`config.mk`:
```
export PLATFORM = ihp-sg13g2
export DESIGN_NAME = dmem_arbiter
export DESIGN_NICKNAME = d
export VERILOG_FILES = /design/src/rtl/dmem_arbiter.sv
export SDC_FILE = /design/constraint.sdc
export NUM_CORES = 1
export LEC_CHECK = 0
export ABC_AREA = 1
export BUFFER_PORTS_ARGS = -buffer_cell sg13g2_buf_2
export CORE_UTILIZATION = 45
export DETAILED_ROUTE_END_ITERATION = 8
export PLACE_DENSITY = 0.83
export SYNTH_ARGS = -nofsm -noshare
export SYNTH_HDL_FRONTEND = slang
export SYNTH_SLANG_ARGS = --single-unit
```
`constraint.sdc`:
```
create_clock -name clk -period 1.35 [get_ports clk]
set_input_delay 0.135 -clock clk [delete_from_list [all_inputs] [get_ports clk]]
set_output_delay 0.135 -clock clk [all_outputs]
set_load 0.01 [all_outputs]
```
`src/rtl/dmem_arbiter.sv`:
```
// dmem_arbiter: shares the single-port data memory between the CPU load/store
// port and a periodic display-refresh reader that fetches one fixed word.
// Optional build macro DMEM_ARB_STARVE_GUARD_EN adds a starvation counter that
// forces a display grant after STARVE_LIMIT waiting cycles; without it the CPU
// has strict priority.
module dmem_arbiter #(
  parameter int ADDR_W         = 4,
  parameter int REFRESH_CYCLES = 1024,
  parameter int STARVE_LIMIT   = 8,
  parameter int DISP_ADDR      = 0
) (
  input  logic              clk,
  input  logic              reset,
  input  logic              cpu_req,
  input  logic              cpu_we,
  input  logic [ADDR_W-1:0] cpu_addr,
  input  logic [31:0]       cpu_wdata,
  output logic [31:0]       cpu_rdata,
  output logic              cpu_ready,
  output logic              mem_en,
  output logic              mem_we,
  output logic [ADDR_W-1:0] mem_addr,
  output logic [31:0]       mem_wdata,
  input  logic [31:0]       mem_rdata,
  output logic [31:0]       disp_word,
  output logic              disp_update
);

  localparam int DATA_W  = 32;
  localparam int TIMER_W = (REFRESH_CYCLES > 1) ? $clog2(REFRESH_CYCLES) : 1;
  localparam logic [TIMER_W-1:0] TIMER_LAST = TIMER_W'(REFRESH_CYCLES - 1);
  localparam logic [ADDR_W-1:0]  DISP_WADDR = ADDR_W'(DISP_ADDR);

  // Reject configurations the refresh timer and starve counter cannot support.
  if (REFRESH_CYCLES < 4 || STARVE_LIMIT < 1) begin : g_bad_params
    $error("dmem_arbiter: need REFRESH_CYCLES >= 4 and STARVE_LIMIT >= 1");
  end

  typedef enum logic [1:0] {
    IDLE      = 2'd0,
    CPU_DONE  = 2'd1,
    DISP_DONE = 2'd2
  } state_t;

  state_t              state;
  state_t              state_next;
  logic [TIMER_W-1:0]  timer;
  logic                timer_wrap;
  logic                disp_pending;
  logic                forced;
  logic                cpu_grant;
  logic                disp_grant;
  logic [DATA_W-1:0]   disp_word_q;

  assign timer_wrap = (timer == TIMER_LAST);

  // State register; reset abandons any in-flight access.
  always_ff @(posedge clk) begin
    if (reset) state <= IDLE;
    else       state <= state_next;
  end

  // Arbitration, memory strobes and completion outputs. Everything is gated
  // by reset so no access or completion pulse escapes while reset is high.
  always_comb begin
    state_next  = state;
    cpu_grant   = 1'b0;
    disp_grant  = 1'b0;
    mem_en      = 1'b0;
    mem_we      = 1'b0;
    mem_addr    = cpu_addr;
    mem_wdata   = cpu_wdata;
    cpu_ready   = 1'b0;
    cpu_rdata   = '0;
    disp_update = 1'b0;
    disp_word   = disp_word_q;
    if (!reset) begin
      case (state)
        IDLE: begin
          if (disp_pending && forced) disp_grant = 1'b1;
          else if (cpu_req)           cpu_grant  = 1'b1;
          else if (disp_pending)      disp_grant = 1'b1;

          if (cpu_grant) begin
            mem_en     = 1'b1;
            mem_we     = cpu_we;
            state_next = CPU_DONE;
          end else if (disp_grant) begin
            mem_en     = 1'b1;
            mem_addr   = DISP_WADDR;
            state_next = DISP_DONE;
          end
        end
        CPU_DONE: begin
          // Memory data arrives one cycle after the grant; for stores it is
          // simply ignored by the CPU.
          cpu_ready  = 1'b1;
          cpu_rdata  = mem_rdata;
          state_next = IDLE;
        end
        DISP_DONE: begin
          // Present the fresh word in the same cycle as the update pulse.
          disp_update = 1'b1;
          disp_word   = mem_rdata;
          state_next  = IDLE;
        end
        default: state_next = IDLE;
      endcase
    end
  end

  // Free-running refresh period counter.
  always_ff @(posedge clk) begin
    if (reset)           timer <= '0;
    else if (timer_wrap) timer <= '0;
    else                 timer <= timer + 1'b1;
  end

  // One outstanding refresh request; a wrap wins over a same-cycle grant so
  // that period is not lost, and extra wraps are absorbed.
  always_ff @(posedge clk) begin
    if (reset)           disp_pending <= 1'b0;
    else if (timer_wrap) disp_pending <= 1'b1;
    else if (disp_grant) disp_pending <= 1'b0;
  end

  // Holding register for the display word between refreshes.
  always_ff @(posedge clk) begin
    if (reset)            disp_word_q <= '0;
    else if (disp_update) disp_word_q <= mem_rdata;
  end

`ifdef DMEM_ARB_STARVE_GUARD_EN
  localparam int STARVE_W = $clog2(STARVE_LIMIT + 1);
  localparam logic [STARVE_W-1:0] STARVE_MAX = STARVE_W'(STARVE_LIMIT);

  logic [STARVE_W-1:0] starve_cnt;

  // Count cycles the display has waited; saturate so forcing stays asserted.
  always_ff @(posedge clk) begin
    if (reset)
      starve_cnt <= '0;
    else if (disp_grant)
      starve_cnt <= '0;
    else if (disp_pending && (starve_cnt != STARVE_MAX))
      starve_cnt <= starve_cnt + 1'b1;
  end

  assign forced = (starve_cnt == STARVE_MAX);
`else
  // Strict CPU priority: the display only uses cycles the CPU leaves idle.
  assign forced = 1'b0;
`endif

endmodule

```
==> metrics.md, run 1 <==
| Metric | Value |
|---|---|
| DRT Metal2 WL | roughly 5400 um |
| IO Port Bufs | 111 |
| Tap cells | 0 |
| Setup TNS | 0 ns |
| Die Width | around 130 um |
| Startpoint Class | register |
| Post-Syn Area per Cell | between 10 and 15 um^2 |
| Max-slew violation count | 0 |
| Fill cell total of the finished layout | 521 |
| Vias in the first global route | between 2000 and 2500 |
| Worst path max stage delay | around 0.21 ns |
| Synth top area share | between 40% and 50% |
| Nets | roughly 560 |
| Worst Hold Class | primary input to register |
| Metal3 WL post-DR | ~3400 um |
| # IOs | around 180 |
| Diodes inserted | 0 |
| CP max stage cell | dfrbpq_1 |
| Worst slew pin tran | around 0.19 ns |
| Most numerous cell in the Yosys netlist | nor2_1 |
| Setup Slack @ Placement | roughly 0.11 ns |
| Worst r2r path cells | 8 |
| Share of cells above drive strength 1 | between 20% and 30% |
| Clock transition at path regs | approximately 0.040 ns |
| Global-route wire length before repair | approximately 14000 um |
| Mapped Area | 4470 um^2 |
| Hold Path Origin | reset |
| Cell Area, Placed | about 5600 um^2 |
| Placed cells | 469 |
| Run status | completed |
| Commonest cells in the netlist | nor2_1, inv_1, dfrbpq_1 |
| Vias per cell | roughly 4.5 |
| Fin util | roughly 62% |
| Row Count | 25 |
| Netlist cell types | 19 |
| Grt ovf | 0 |
| Design Area, Final | a little under 6000 um^2 |
| Initial core utilization | between 40% and 50% |
| Tot GR Track Use | between 6 and 7% |
| Area of the die | 18100 um^2 |
| Dominant cell type by area after synthesis | dfrbpq_1 |
| P&R area growth vs syn | 30.5% |
| Pwr dens | 427 nW/um^2 |
| DR vias | between 2000 and 2500 |
| DP Wirelength | roughly 7600 um |
| Initial antenna violation count | 0 |
| CP Launch Point | timer[0]$_SDFF_PP0_ |
| Leakage | roughly 250 nW |
| Peak VDD IR | 4.30 mV |
| Buffer type at the clock tree root | buf_4 |
| Max-cap violations | 0 |
| Clock Sinks | 45 |
| Final worst setup slack | about 0.079 ns |
| Die extent in y | roughly 130 um |
| Most common flop cell mapped by yosys | dfrbpq_1 |
| Maximum clock path buffer count | 2 |
| Post-Layout Cell Count | between 400 and 500 |
| Final wirelength | a little under 9000 um |
| Worst-path maximum fanout | 6 |
| Synthesized flop and latch total | 45 |
| DRC viols | 0 |
| CP Cell Sequence | nand2_2 > nor3_2 > nand3_1 > nor3_2 > nand3_1 > nand2_2 > buf_1 > nor2_1 |
| Final Hold Viols | 0 |
| Max-fanout violation count | 0 |
| Worst EP arrival | around 1.4 ns |
| Worst r2r src | timer[0]$_SDFF_PP0_ |
| Metal4 Wirelength | a little over 80 um |
| 1st-iter DRT viols | 86 |
| Worst-skew pair later-pin latency | 0.23 ns |
| Period utilization | between 90% and 100% |
| Critical path class | register to register |
| Crit path capture type | register |
| Tmin final | about 1.3 ns |
| GP Congestion | ~0.51 |
| Routed wire per std cell | between 15 and 20 um |
| Final setup vio count | 0 |
| Hold Path Depth | 2 |
| Rel. slew slack | between 90 and 100% |
| CTS buffer count | 9 |
| Drt first pass iters | 4 |
| Htree depth | 3 |
| Routed Antenna Nets | 0 |
| Synth warnings | 1 |
| Core area | between 9000 and 10000 um^2 |
| Min Hold Slack | 0.0994 ns |
| Gate count of the mapped netlist | 337 |
| Total power draw | around 2.5 mW |
| CTS tree | done |
| Clock skew | roughly 0.0035 ns |
| Data required time at the worst endpoint | approximately 1.5 ns |
| Top cells by area, synth | dfrbpq_1, nor2_1, a21o_1 |
| Register area share after synthesis | a little under 50% |
| Largest net degree at the start of global routing | 9 |
| Peak Freq | between 700 and 800 MHz |
| # hold bufs at CTS | 0 |
## routing by layer
layer	share of wire [%]	global-route usage, %
Metal2	61	18.3
Metal3	38	9.45
Metal4	0.93	0.129
Metal5	0	0
## logic make-up after synthesis
family	Yosys count	synth area share, %
XOR/XNOR	5	1.62
flip-flops	45	49.4
AND/OR/NAND/NOR	127	21.7
AO/OA/AOI/OAI	38	10.3
other	1	0.162
buffers and inverters	121	16.8
## layout make-up
class | instances | area, um^2 | area share, %
inverter | 74 | 405 | 6.94
timing repair buffer | 138 | 1230 | 21.2
tie | 45 | 327 | 5.60
multi-input combinational | 170 | 1510 | 25.9
clock buffer | 9 | 131 | 2.24
sequential | 45 | 2200 | 37.8
clock inverter | 3 | 16.3 | 0.280
## power by group
group          internal [mW]  switching (mW)
clock network          0.251           0.278
logic                 0.0643          0.0848
registers               1.81         0.00401
total                   2.12           0.367
## sequential cells by signal (all words and copies together), names as in the netlist
| name | cells |
|---|---|
| disp_pending | 1 |
| disp_word_q | 32 |
| state | 2 |
| timer | 10 |
## cell usage in the layout, fill, tap and decap left out, types with 2 or more instances in the layout
cell / count
a21o_1: 32
buf_4: 11
buf_2: 120
dfrbpq_1: 45
nor2b_1: 4
nand2_2: 2
nand3_1: 3
nor2_1: 108
o21ai_1: 2
a21oi_1: 4
nand2b_1: 3
tiehi: 45
nand2_1: 2
buf_1: 16
inv_1: 76
xnor2_1: 5
nor3_2: 3
## path summary, 6_finish.rpt
path                                 end  slack (ns)
max reg2reg          timer[9]$_SDFF_PP0_        0.08
min reg2reg          timer[0]$_SDFF_PP0_        0.30
min          disp_word_q[6]$_SDFFE_PP0P_         0.1
max                  timer[9]$_SDFF_PP0_        0.08
## what timing repair did
action,CTS,global route
gates resized for setup,1,12
cloned,0,0
pin swaps,0,1
endpoints found under the setup margin,3,43
setup buffers,0,3
## worst max-delay path: cells and delay by family (launching register included)
family,cells,cell delay (ns)
buffers and inverters,1,0.13
DFF,1,0.21
and+or+nand+nor,7,0.81
Power figures use the tool's default switching activity.
==> run 2, diff against run 1 <==
--- a/config.mk
+++ b/config.mk
@@ -7,9 +7,10 @@
 export LEC_CHECK = 0
 export ABC_AREA = 1
 export BUFFER_PORTS_ARGS = -buffer_cell sg13g2_buf_2
-export CORE_UTILIZATION = 45
+export CORE_UTILIZATION = 40
+export CTS_BUF_LIST = sg13g2_buf_16
 export DETAILED_ROUTE_END_ITERATION = 8
-export PLACE_DENSITY = 0.83
+export PLACE_DENSITY = 0.74
 export SYNTH_ARGS = -nofsm -noshare
 export SYNTH_HDL_FRONTEND = slang
 export SYNTH_SLANG_ARGS = --single-unit
==> run 2 against run 1 <==
Compared with the run above:
- clock skew down 0.0010 ns
- via count down 0.74%
- sequential share of layout area down 1.8 points
- largest cell class unchanged
==> metrics.md, run 2 (synthesis gave the netlist of run 1 again) <==
| Metric | Value |
|---|---|
| Setup TNS | 0 ns (unchanged) |
| CTS tree | done (unchanged) |
| # hold bufs at CTS | 0 (unchanged) |
| Final wirelength | 8980 um (was 8930 um) |
| Pwr dens | 547 nW/um^2 (was 427 nW/um^2) |
| Max-cap violations | 0 (unchanged) |
| Sequential power share | 54.5% (was 72.8%) |
| Psw | 0.487 mW (was 0.367 mW) |
| Sw frac | 14.6% (was 14.7%) |
| Peak Freq | 824 MHz (was 787 MHz) |
| Gate power share | 4.4% (was 6.0%) |
| Final setup vio count | 0 (unchanged) |
| Startpoint Class | register (unchanged) |
| Largest net degree at the start of global routing | 9 (unchanged) |
| Most frequent cells in the layout | buf_2, nor2_1, inv_1, dfrbpq_1, tiehi (unchanged) |
| 1st-iter DRT viols | 54 (was 86) |
| Worst slew pin tran | 0.229 ns (was 0.191 ns) |
| Row Count | 27 (was 25) |
| Vias in the first global route | 2261 (was 2230) |
| Critical path class | register to register (unchanged) |
| Diodes inserted | 0 (unchanged) |
| Routed wire per std cell | 18.4 um (about the same) |
| Max-fanout violation count | 0 (unchanged) |
| Die extent in y | 141 um (was 135 um) |
| Maximum clock path buffer count | 2 (unchanged) |
| # IOs | 176 (unchanged) |
| Fill cell total of the finished layout | 618 (was 521) |
| DR vias | 2148 (was 2164) |
| Data required time at the worst endpoint | 1.39 ns (was 1.46 ns) |
| RSZ-0062 raised after global routing | no |
| P&R area growth vs syn | 36.8% (was 30.5%) |
| Worst-path maximum fanout | 6 (unchanged) |
| DRC viols | 0 (unchanged) |
| GP Congestion | 0.519 (was 0.508) |
| Run status | completed (unchanged) |
| Crit path capture type | register (unchanged) |
| Peak VDD IR | 5.82 mV (was 4.30 mV) |
| Largest register FFs | 32 (unchanged) |
| Die Width | 141 um (was 135 um) |
| Tap cells | 0 (unchanged) |
| Htree depth | 3 (unchanged) |
| Worst-skew pair later-pin latency | 0.16 ns (was 0.23 ns) |
| Buffer type at the clock tree root | buf_16 (was buf_4) |
| Clock transition at path regs | 0.02 ns (was 0.04 ns) |
| Core area | 10700 um^2 (was 9390 um^2) |
| DP Wirelength | 7480 um (was 7610 um) |
| Min Hold Slack | 0.171 ns (was 0.0994 ns) |
| Initial core utilization | 41.6% (was 47.6%) |
| Share of cells above drive strength 1 | 27.5% (was 28.3%) |
| Nets | 559 (was 555) |
| Routed Antenna Nets | 0 (unchanged) |
| Vias per cell | 4.40 (was 4.47) |
| Max-slew violation count | 0 (unchanged) |
| Most common cell after layout, fill and taps aside | buf_2 (unchanged) |
| IO Port Bufs | 111 (unchanged) |
| Initial antenna violation count | 0 (unchanged) |
| Clock skew | 0.00247 ns (was 0.00350 ns) |
| Period utilization | 89.9% (was 94.1%) |
| CTS buffer count | 9 (unchanged) |
| Largest registers | disp_word_q: 32 flops, timer: 10 flops, state: 2 flops (unchanged) |
| Cell internal pwr | 2.86 mW (was 2.12 mW) |
| Largest register by flop count | disp_word_q (unchanged) |
| Worst EP arrival | 1.25 ns (was 1.38 ns) |
| Worst Hold Class | primary input to register (unchanged) |
| Area of the die | 19800 um^2 (was 18100 um^2) |
| Clock power share | 41.1% (was 21.3%) |
| Leakage | 323 nW (was 250 nW) |
| Tmin final | 1.21 ns (was 1.27 ns) |
| Rel. slew slack | 90.9% (was 92.4%) |
| Clock Sinks | 45 (unchanged) |
| Tot GR Track Use | 6.29% (was 6.70%) |
| Grt ovf | 0 (unchanged) |
| Global-route wire length before repair | 14000 um (was 13600 um) |
| Final Hold Viols | 0 (unchanged) |
| Drt first pass iters | 4 (unchanged) |
## run 2: final cells by class
cell class	count	area [um^2]	share of cell area [%]
sequential	45	2200	36.1
timing repair buffer	142	1250	20.4
inverter	74	405	6.62
multi-input combinational	170	1500	24.6
clock buffer	9	408	6.68
tie	45	327	5.34
clock inverter	3	16.3	0.267
## run 2: final timing paths
kind                            slack, ns  cells past startpoint                     to                 from
worst max-delay path                 0.14                      8    timer[1]$_SDFF_PP0_  timer[0]$_SDFF_PP0_
worst min register to register       0.29                      1    timer[0]$_SDFF_PP0_  timer[0]$_SDFF_PP0_
worst min-delay path                 0.17                      3  state[0]$_SDFFE_PP0P_              cpu_req
worst max register to register       0.14                      8    timer[1]$_SDFF_PP0_  timer[0]$_SDFF_PP0_
## run 2: through the flow
step	cell area, um^2	power (mW)	instances	setup WS (ns)	util (%)
floorplan	4790	1.94	381	0.257	-
global placement	5650	1.98	472	0.181	52.7
detailed placement	5650	1.98	472	0.0836	52.7
CTS	6070	3.37	484	0.0361	56.6
global route	6110	3.45	488	0.0119	57.0
finish	6110	3.34	488	0.137	57.0
## run 2: power by group through the flow
stage / combinational, mW / sequential [mW] / clock [mW]
after floorplan: 0.101 / 1.83 / 0
after global placement: 0.143 / 1.83 / 0
after detailed placement: 0.146 / 1.84 / 0
after CTS: 0.147 / 1.82 / 1.40
after global routing: 0.167 / 1.82 / 1.46
final: 0.147 / 1.82 / 1.38
## run 2: worst max-delay path: stages, from the launching register on
cell and delay (ns):
dfrbpq_1 0.21, nand2_2 0.08, nor3_2 0.14, nand3_1 0.14, nor3_2 0.13, nand3_1 0.14
nand2_2 0.09, buf_2 0.11, nor2_1 0.04
## run 2: timing repair
action / in CTS / in global routing
setup buffers: 0 / 4
setup endpoints to repair: 0 / 24
resized for setup: 0 / 5
## run 2: metal layers
layer | routed length, um | track usage [%]
Metal5 | 0 | 0
Metal4 | 78 | 0.236
Metal3 | 3400 | 8.94
Metal2 | 5500 | 17.0
==> run 3, diff against run 2 <==
--- a/config.mk
+++ b/config.mk
@@ -7,10 +7,10 @@
 export LEC_CHECK = 0
 export ABC_AREA = 1
 export BUFFER_PORTS_ARGS = -buffer_cell sg13g2_buf_2
-export CORE_UTILIZATION = 40
+export CORE_UTILIZATION = 45
 export CTS_BUF_LIST = sg13g2_buf_16
 export DETAILED_ROUTE_END_ITERATION = 8
-export PLACE_DENSITY = 0.74
+export PLACE_DENSITY = 0.83
 export SYNTH_ARGS = -nofsm -noshare
 export SYNTH_HDL_FRONTEND = slang
 export SYNTH_SLANG_ARGS = --single-unit
==> run 3 against run 2 <==
Compared with the run above:
- global-route usage rose by 0.55 points
- cell count fell by 0.61%
- combinational power about the same
- first-iteration DRC count increased by 80%
- critical path type unchanged
- largest power group unchanged
==> metrics.md, run 3 (synthesis gave the netlist of run 1 again) <==
| Metric | Value |
|---|---|
| Vias in the first global route | 2258 (was 2261) |
| Htree depth | 3 (unchanged) |
| Largest registers | disp_word_q: 32 flops, timer: 10 flops, state: 2 flops (unchanged) |
| Tot GR Track Use | 6.84% (was 6.29%) |
| Die extent in y | 135 um (was 141 um) |
| Clock Sinks | 45 (unchanged) |
| Most common cell after layout, fill and taps aside | buf_2 (unchanged) |
| Global-route wire length before repair | 13800 um (was 14000 um) |
| Vias per cell | 4.44 (was 4.40) |
| P&R area growth vs syn | 36.3% (was 36.8%) |
| Run status | completed (unchanged) |
| Share of cells above drive strength 1 | 27.2% (was 27.5%) |
| Routed wire per std cell | 18.7 um (was 18.4 um) |
| Buffer type at the clock tree root | buf_16 (unchanged) |
| IO Port Bufs | 111 (unchanged) |
| Row Count | 25 (was 27) |
| Max-slew violation count | 0 (unchanged) |
| Worst-skew pair later-pin latency | 0.16 ns (about the same) |
| Total power draw | 3.34 mW (about the same) |
| Period utilization | 92.4% (was 89.9%) |
| Min Hold Slack | 0.162 ns (was 0.171 ns) |
| DR vias | 2155 (was 2148) |
| Core area | 9390 um^2 (was 10700 um^2) |
| Critical path class | register to register (unchanged) |
| Most frequent cells in the layout | buf_2, nor2_1, inv_1, dfrbpq_1, tiehi (unchanged) |
| Startpoint Class | register (unchanged) |
| Leakage | 243 nW (was 323 nW) |
| # hold bufs at CTS | 0 (unchanged) |
| Initial core utilization | 47.6% (was 41.6%) |
| Data required time at the worst endpoint | 1.39 ns (about the same) |
| DP Wirelength | 7610 um (was 7480 um) |
| Peak Freq | 801 MHz (was 824 MHz) |
| Pwr dens | 549 nW/um^2 (was 547 nW/um^2) |
| RSZ-0062 raised after global routing | yes (was no) |
| Peak VDD IR | 6.74 mV (was 5.82 mV) |
| Nets | 556 (was 559) |
| Tmin final | 1.25 ns (was 1.21 ns) |
| Maximum clock path buffer count | 2 (unchanged) |
| 1st-iter DRT viols | 97 (was 54) |
| Post-Layout Cell Count | 485 (was 488) |
| Final wirelength | 9090 um (was 8980 um) |
| Largest net degree at the start of global routing | 9 (unchanged) |
| Hold Path Origin | reset (was cpu_req) |
| Worst Hold Class | primary input to register (unchanged) |
| Worst EP arrival | 1.29 ns (was 1.25 ns) |
| DRC viols | 0 (unchanged) |
| Die Width | 135 um (was 141 um) |
| Rel. slew slack | 92.5% (was 90.9%) |
| # IOs | 176 (unchanged) |
| Final setup vio count | 0 (unchanged) |
| Final Hold Viols | 0 (unchanged) |
| Grt ovf | 0 (unchanged) |
| Largest register by flop count | disp_word_q (unchanged) |
| Clock skew | 0.00255 ns (was 0.00247 ns) |
| Setup TNS | 0 ns (unchanged) |
| Worst r2r src | timer[0]$_SDFF_PP0_ (unchanged) |
| Drt first pass iters | 4 (unchanged) |
| CTS tree | done (unchanged) |
| Diodes inserted | 0 (unchanged) |
| Worst-path maximum fanout | 6 (unchanged) |
| Worst slew pin tran | 0.189 ns (was 0.229 ns) |
| Largest register FFs | 32 (unchanged) |
| Tap cells | 0 (unchanged) |
| Placed cells | 469 (was 472) |
| Max-cap violations | 0 (unchanged) |
| CP Launch Point | timer[0]$_SDFF_PP0_ (unchanged) |
| CTS buffer count | 9 (unchanged) |
| Clock transition at path regs | 0.02 ns (about the same) |
| Fill cell total of the finished layout | 500 (was 618) |
| Initial antenna violation count | 0 (unchanged) |
| GP Congestion | 0.508 (was 0.519) |
| Crit path capture type | register (unchanged) |
| Area of the die | 18100 um^2 (was 19800 um^2) |
| Max-fanout violation count | 0 (unchanged) |
| Routed Antenna Nets | 0 (unchanged) |
[run 3: changes by cell type in the layout (fill, tap and decap cells not counted)]
cell and change:
buf_2 -2, buf_1 -1
[run 3: critical path: stages (launching register included)]
cell and delay, ns:
dfrbpq_1 0.21, nand2_2 0.09, nor3_2 0.13, nand3_1 0.13
nor3_2 0.14, nand3_1 0.13, nand2_2 0.10, buf_1 0.13
nor2_1 0.06
[run 3: metal layers]
metal   GRT usage, %  up-vias  wire length [um]
Metal1             -     1239                 -
Metal5             0        -                 0
Metal3          9.78       26              3460
Metal2          18.4      890              5540
Metal4         0.233        0                86
[run 3: cell type report]
| cell class | count | area (um^2) | share of cell area, % |
|---|---|---|---|
| Sequential cell | 45 | 2200 | 36.2 |
| Clock buffer | 9 | 408 | 6.71 |
| Inverter | 74 | 405 | 6.65 |
| Timing Repair Buffer | 139 | 1220 | 20.1 |
| Multi-Input combinational cell | 170 | 1500 | 24.7 |
| Tie cell | 45 | 327 | 5.37 |
| Clock inverter | 3 | 16.3 | 0.268 |
[run 3: path summary, 6_finish.rpt]
path / end / slack, ns / depth (start not counted)
min reg2reg: timer[0]$_SDFF_PP0_ / 0.30 / 1
max: timer[9]$_SDFF_PP0_ / 0.10 / 8
min: disp_word_q[6]$_SDFFE_PP0P_ / 0.16 / 2
max reg2reg: timer[9]$_SDFF_PP0_ / 0.10 / 8
[run 3: stage by stage]
stage | area (um^2) | util [%] | setup WS, ns
2_1_floorplan | 4790 | - | 0.257
3_3_place_gp | 5620 | 59.9 | 0.181
3_5_place_dp | 5620 | 59.9 | 0.108
4_1_cts | 6050 | 64.4 | 0.0647
5_1_grt | 6090 | 64.8 | -0.0223
6_report | 6090 | 64.8 | 0.102
[run 3: repair_timing]
item | 4_1_cts | 5_1_grt
setup buffers | 0 | 4
gates resized for setup | 0 | 6
setup endpoints to repair | 0 | 20
[run 3: where the power goes]
group,switching (mW),total [mW],internal [mW]
clock,0.394,1.37,0.974
sequential,0.00424,1.82,1.82
combinational,0.0850,0.149,0.0635
